File: src/rtl/uart_pkg.sv
// Shared UART receive definitions: FSM states and oversampling constants.
// The PARITY state exists only when UART_RX_PARITY_EN is defined.
package uart_pkg;

  localparam int OVS_RATE   = 16;
  localparam int MID_SAMPLE = 8;
  localparam int DATA_BITS  = 8;

`ifdef UART_RX_PARITY_EN
  typedef enum logic [2:0] {
    IDLE   = 3'd0,
    START  = 3'd1,
    DATA   = 3'd2,
    PARITY = 3'd3,
    STOP   = 3'd4
  } state_t;
`else
  typedef enum logic [2:0] {
    IDLE  = 3'd0,
    START = 3'd1,
    DATA  = 3'd2,
    STOP  = 3'd4
  } state_t;
`endif

endpackage

File: src/rtl/uart_baud_tick.sv
// 16x oversample tick generator: one-cycle pulse every OVS_DIV clocks, restartable via clr.
// Latency: first tick OVS_DIV cycles after clr; no backpressure.
module uart_baud_tick #(
  parameter int OVS_DIV = 27
) (
  input  logic clk,
  input  logic rst,
  input  logic clr,
  output logic tick
);

  localparam logic [15:0] LAST = 16'(OVS_DIV - 1);

  logic [15:0] cnt;

  always_ff @(posedge clk) begin
    if (rst || clr) begin
      cnt <= 16'd0;
    end else if (cnt == LAST) begin
      cnt <= 16'd0;
    end else begin
      cnt <= cnt + 16'd1;
    end
  end

  assign tick = (cnt == LAST);

endmodule

File: src/rtl/uart_rx.sv
// UART receiver, 8N1 (8E1 with UART_RX_PARITY_EN), 16x oversampled; byte appears one cycle after stop sample.
// Backpressure: single holding register with valid/ready; a byte completing while it is occupied is dropped (overrun).
module uart_rx
  import uart_pkg::*;
#(
  parameter int OVS_DIV = 27
) (
  input  logic       clk,
  input  logic       rst,
  input  logic       rxd,
  output logic [7:0] rx_data,
  output logic       rx_valid,
  input  logic       rx_ready,
  output logic       frame_err,
  output logic       overrun,
  output logic       parity_err
);

  localparam logic [3:0] OVS_LAST = 4'(OVS_RATE - 1);
  localparam logic [3:0] MID_LAST = 4'(MID_SAMPLE - 1);
  localparam logic [2:0] BIT_LAST = 3'(DATA_BITS - 1);

  state_t     state, state_n;
  logic       rxd_m, rxd_s, rxd_d;
  logic [3:0] ovs, ovs_n;
  logic [2:0] bit_cnt, bit_n;
  logic [7:0] shift, shift_n;
  logic       tick, tick_clr, done, ferr_n, perr_n;
  logic       mid_bit, mid_start;
`ifdef UART_RX_PARITY_EN
  logic       par_bad, par_bad_n;
`endif

  uart_baud_tick #(.OVS_DIV(OVS_DIV)) u_tick (
    .clk  (clk),
    .rst  (rst),
    .clr  (tick_clr),
    .tick (tick)
  );

  assign mid_bit   = tick && (ovs == OVS_LAST);
  assign mid_start = tick && (ovs == MID_LAST);

  always_ff @(posedge clk) begin
    if (rst) begin
      rxd_m     <= 1'b1;
      rxd_s     <= 1'b1;
      rxd_d     <= 1'b1;
      state     <= IDLE;
      ovs       <= 4'd0;
      bit_cnt   <= 3'd0;
      shift     <= 8'd0;
      frame_err <= 1'b0;
`ifdef UART_RX_PARITY_EN
      par_bad    <= 1'b0;
      parity_err <= 1'b0;
`endif
    end else begin
      rxd_m     <= rxd;
      rxd_s     <= rxd_m;
      rxd_d     <= rxd_s;
      state     <= state_n;
      ovs       <= ovs_n;
      bit_cnt   <= bit_n;
      shift     <= shift_n;
      frame_err <= ferr_n;
`ifdef UART_RX_PARITY_EN
      par_bad    <= par_bad_n;
      parity_err <= perr_n;
`endif
    end
  end

`ifndef UART_RX_PARITY_EN
  assign parity_err = 1'b0;
`endif

  always_comb begin
    state_n  = state;
    ovs_n    = ovs;
    bit_n    = bit_cnt;
    shift_n  = shift;
    tick_clr = 1'b0;
    done     = 1'b0;
    ferr_n   = 1'b0;
    perr_n   = 1'b0;
`ifdef UART_RX_PARITY_EN
    par_bad_n = par_bad;
`endif
    case (state)
      IDLE: begin
        ovs_n = 4'd0;
        bit_n = 3'd0;
`ifdef UART_RX_PARITY_EN
        par_bad_n = 1'b0;
`endif
        if (rxd_d && !rxd_s) begin
          state_n  = START;
          tick_clr = 1'b1;
        end
      end
      START: begin
        if (tick) ovs_n = ovs + 4'd1;
        // A start bit that is high again at its midpoint was a glitch.
        if (mid_start) begin
          ovs_n   = 4'd0;
          state_n = rxd_s ? IDLE : DATA;
        end
      end
      DATA: begin
        if (tick) ovs_n = ovs + 4'd1;
        if (mid_bit) begin
          shift_n = {rxd_s, shift[7:1]};
          bit_n   = bit_cnt + 3'd1;
          if (bit_cnt == BIT_LAST) begin
`ifdef UART_RX_PARITY_EN
            state_n = PARITY;
`else
            state_n = STOP;
`endif
          end
        end
      end
`ifdef UART_RX_PARITY_EN
      PARITY: begin
        if (tick) ovs_n = ovs + 4'd1;
        if (mid_bit) begin
          par_bad_n = (^shift) ^ rxd_s;
          state_n   = STOP;
        end
      end
`endif
      STOP: begin
        if (tick) ovs_n = ovs + 4'd1;
        if (mid_bit) begin
          state_n = IDLE;
          if (!rxd_s) begin
            ferr_n = 1'b1;
`ifdef UART_RX_PARITY_EN
          end else if (par_bad) begin
            perr_n = 1'b1;
`endif
          end else begin
            done = 1'b1;
          end
        end
      end
      default: state_n = IDLE;
    endcase
  end

  // Completion coinciding with a handshake refills the register without overrun.
  always_ff @(posedge clk) begin
    if (rst) begin
      rx_data  <= 8'd0;
      rx_valid <= 1'b0;
      overrun  <= 1'b0;
    end else begin
      overrun <= 1'b0;
      if (done) begin
        if (!rx_valid || rx_ready) begin
          rx_data  <= shift;
          rx_valid <= 1'b1;
        end else begin
          overrun <= 1'b1;
        end
      end else if (rx_valid && rx_ready) begin
        rx_valid <= 1'b0;
      end
    end
  end

endmodule
File: config.mk
export PLATFORM = ihp-sg13g2
export DESIGN_NAME = uart_rx
export DESIGN_NICKNAME = d
export VERILOG_FILES = /design/src/rtl/uart_pkg.sv /design/src/rtl/uart_baud_tick.sv /design/src/rtl/uart_rx.sv
export SDC_FILE = /design/constraint.sdc
export NUM_CORES = 1
export LEC_CHECK = 0
export ABC_AREA = 1
export CAP_MARGIN = 10
export CELL_PAD_IN_SITES_DETAIL_PLACEMENT = 1
export CELL_PAD_IN_SITES_GLOBAL_PLACEMENT = 2
export CORE_MARGIN = 20
export CORE_UTILIZATION = 41
export DETAILED_ROUTE_END_ITERATION = 12
export DONT_BUFFER_PORTS = 1
export GPL_TIMING_DRIVEN = 1
export PLACE_DENSITY_LB_ADDON = 0.1
export SKIP_CTS_REPAIR_TIMING = 1
export SLEW_MARGIN = 20
export SYNTH_ARGS = -nofsm -noshare
export SYNTH_HDL_FRONTEND = slang
export SYNTH_SLANG_ARGS = --single-unit
File: constraint.sdc
create_clock -name clk -period 2.2 [get_ports clk]
set_input_delay 0.22 -clock clk [delete_from_list [all_inputs] [get_ports clk]]
set_output_delay 0.22 -clock clk [all_outputs]
set_load 0.1 [all_outputs]
==> impl_results.md <==
* Post-Syn Area per Cell at 15.87 µm²
* Biggest area consumer among synthesized cells: dfrbpq_1
* Die area at 19470 µm²
* Post-synthesis sequential area ratio at 57.88%
* Gpl congestion at 0.4682
* Drt first-iter violations at 40
* Crit path cell chain: inv_1 > nand2_1 > nor4_1 > nand2_1 > inv_2 > nand2_2 > nor3_2 > buf_1 > buf_1 > o21ai_1 > a21oi_1
* Prevailing post-synth register cell: dfrbpq_1
* DRT Wirelength at 5.813 mm
* Critical path launch point type: flip-flop
* Metal4 Use GR at 0%
* Final-report hold violation count at 0
* # setup viols final at 0
* DP Worst Slack at 0.5823 ns
* CORE AREA at 9390 µm²
* Status: finished, final reports clean
* CTS root buffer: buf_4
* Hpwl dp at 4.563 mm
* Initial antenna violation count at 0
* Post-layout util at 48.12%
* CTS tree: built
* Global routing's busiest layer: Metal2
* Pre-Repair DR Iteration Count at 4
* Worst setup margin at 0.5616 ns
* Metal3 Use GR at 8.234%
* Synth top area share at 57.88%
* Avg Vias per Cell at 5.147
* I/O pins at 16
* Worst Path Required at 2.31 ns
* Synthesis-stage register bit count at 48
* Final net count at 318
* Global Route Metal2 Usage at 10.14%
* Crit path largest cell delay at 0.22 ns
* Final ANT Viol Nets at 0
* All-Layer GR Usage at 4.545%
* Worst EP arrival at 1.75 ns
* CP top delay family: simple AND/OR/NAND/NOR gates
* Syn Std Cell Area at 4062 µm²
* H-tree depth at 3
* Max-fanout violation count at 0
* Top post-synthesis cells by area: dfrbpq_1 58%, nor2_1 7.7%, nor3_1 6.3%, inv_1 4.8%, a21oi_1 4.7%
* Syn Inst Count at 256
* Starting Density at 43.27%
* Most frequent cell after synthesis: dfrbpq_1
* Yosys cell types at 24
* Clock tree sinks at 48
* RSZ-0062 raised after global routing: no
* Min cycle time layout at 1.638 ns
* Tap cell count at 0
* Crit end category: flip-flop
* Clock skew at 0.006096 ns
* TritonCTS Buffers at 9
* Max Cap Viol at 0
* CP bufs+invs at 4
* Vias in the first global route at 1803
* Final setup TNS at 0 ns
* Layout cell share with drive strength beyond 1 at 7.692%
* Worst-Skew Late Latency at 0.23 ns
* Final slew viol count at 0
* Hold path depth at 1
* Crit-path max FO at 8
* Largest net degree at the start of global routing at 17
* Kind of critical path: flip-flop to flip-flop
* Via count at 1606
* Static Leak at 0.2876 µW
* Tightest hold margin at 0.03711 ns
* WL/cell at 18.63 µm
* Yosys warns at 1
* Clock transition at path regs at 0.04 ns
* Area Overhead vs Synth at 11.21%
* Die height at 139.5 µm
* Max_slew headroom at 82.17%
* PD cells at 343.1 nW/µm²
* Post-synth top cells: 48 x dfrbpq_1, 43 x nor2_1, 36 x inv_1
* DRC Markers at 0
* Worst slew pin tran at 0.4471 ns
* CTS max path bufs at 2
* Grt ovf at 0
* Ant. Diodes at 0
* First-pass GRT wire length at 10.09 mm
* Die width at 139.5 µm
* CP max stage cell: nor4_1
* Maximum VDD drop at 2.322 mV
* # rows at 25
* PortBufs at 0
* Highest clock rate at 0.6104 GHz
* Critical Path Stages at 11
* R2R depth at 11
* Worst min-delay path category: input port to flip-flop
* Final Cycle Share at 74.47%
where the power goes:
part	internal (µW)	total, µW	switching, µW
Sequential	1180	1180	3.38
Clock	150	330	179
Combinational	8.64	37.7	29.0
area by class of cell:
| cell class | instances | area, µm² |
|---|---|---|
| Fill cell | 666 | 4872 |
| Sequential cell | 48 | 2351 |
| Multi-Input combinational cell | 162 | 1426 |
| Tie cell | 49 | 355.6 |
| Inverter | 38 | 210.5 |
| Clock buffer | 9 | 130.6 |
| Timing Repair Buffer | 6 | 43.55 |
state kept, by name, summed over array words and instances (netlist names):
register,count
ovs,4
rxd_m,1
shift,8
state,3
rxd_d,1
bit_cnt,3
u_tick.cnt,16
rxd_s,1
overrun,1
rx_valid,1
frame_err,1
rx_data,8
kinds of logic (layout without fill, tap and decap cells):
kind of cell	count (synthesis)	after routing	synth area share, %
AND/OR/NAND/NOR	126	126	26.98
flip-flops	48	48	57.88
buffers and inverters	44	53	6.655
AO/OA/AOI/OAI	36	36	8.129
other	2	49	0.3573
routing by layer:
metal	wire [µm]	up-vias
Metal3	2974	0
Metal2	2839	682
Metal4	0	0
Metal5	0	-
Metal1	-	924
final timing paths:
check        slack (ns)       end     startpoint
max                0.56  shift[4]  u_tick.cnt[0]
max reg2reg        0.56  shift[4]  u_tick.cnt[0]
min reg2reg        0.28     rxd_s          rxd_m
min                0.04  rx_valid            rst
placed cells by master, fill, tap and decap left out:
cell,synthesis,routed
tielo,1,1
buf_1,5,6
nor3_2,4,4
nor2b_2,3,3
a21oi_1,21,21
a21o_1,1,1
nand2_2,6,6
and2_1,1,1
inv_2,2,2
and3_1,3,3
tiehi,1,48
nor4_1,1,1
or2_1,3,3
o21ai_1,14,14
nand4_1,2,2
inv_1,36,36
nor3_1,28,28
nand3_1,6,6
buf_4,0,9
dfrbpq_1,48,48
nand2b_1,4,4
nor2b_1,2,2
nor2_1,43,43
nand2_1,20,20
metrics by stage:
stage / cells / instance area [µm²] / total power, µW
detailed placement: 303 / 4387 / 1235
global route: 312 / 4518 / 1594
floorplan: 303 / 4404 / 1230
global placement: 303 / 4387 / 1235
finish: 312 / 4518 / 1550
CTS: 312 / 4518 / 1564
Power figures use the tool's default switching activity.
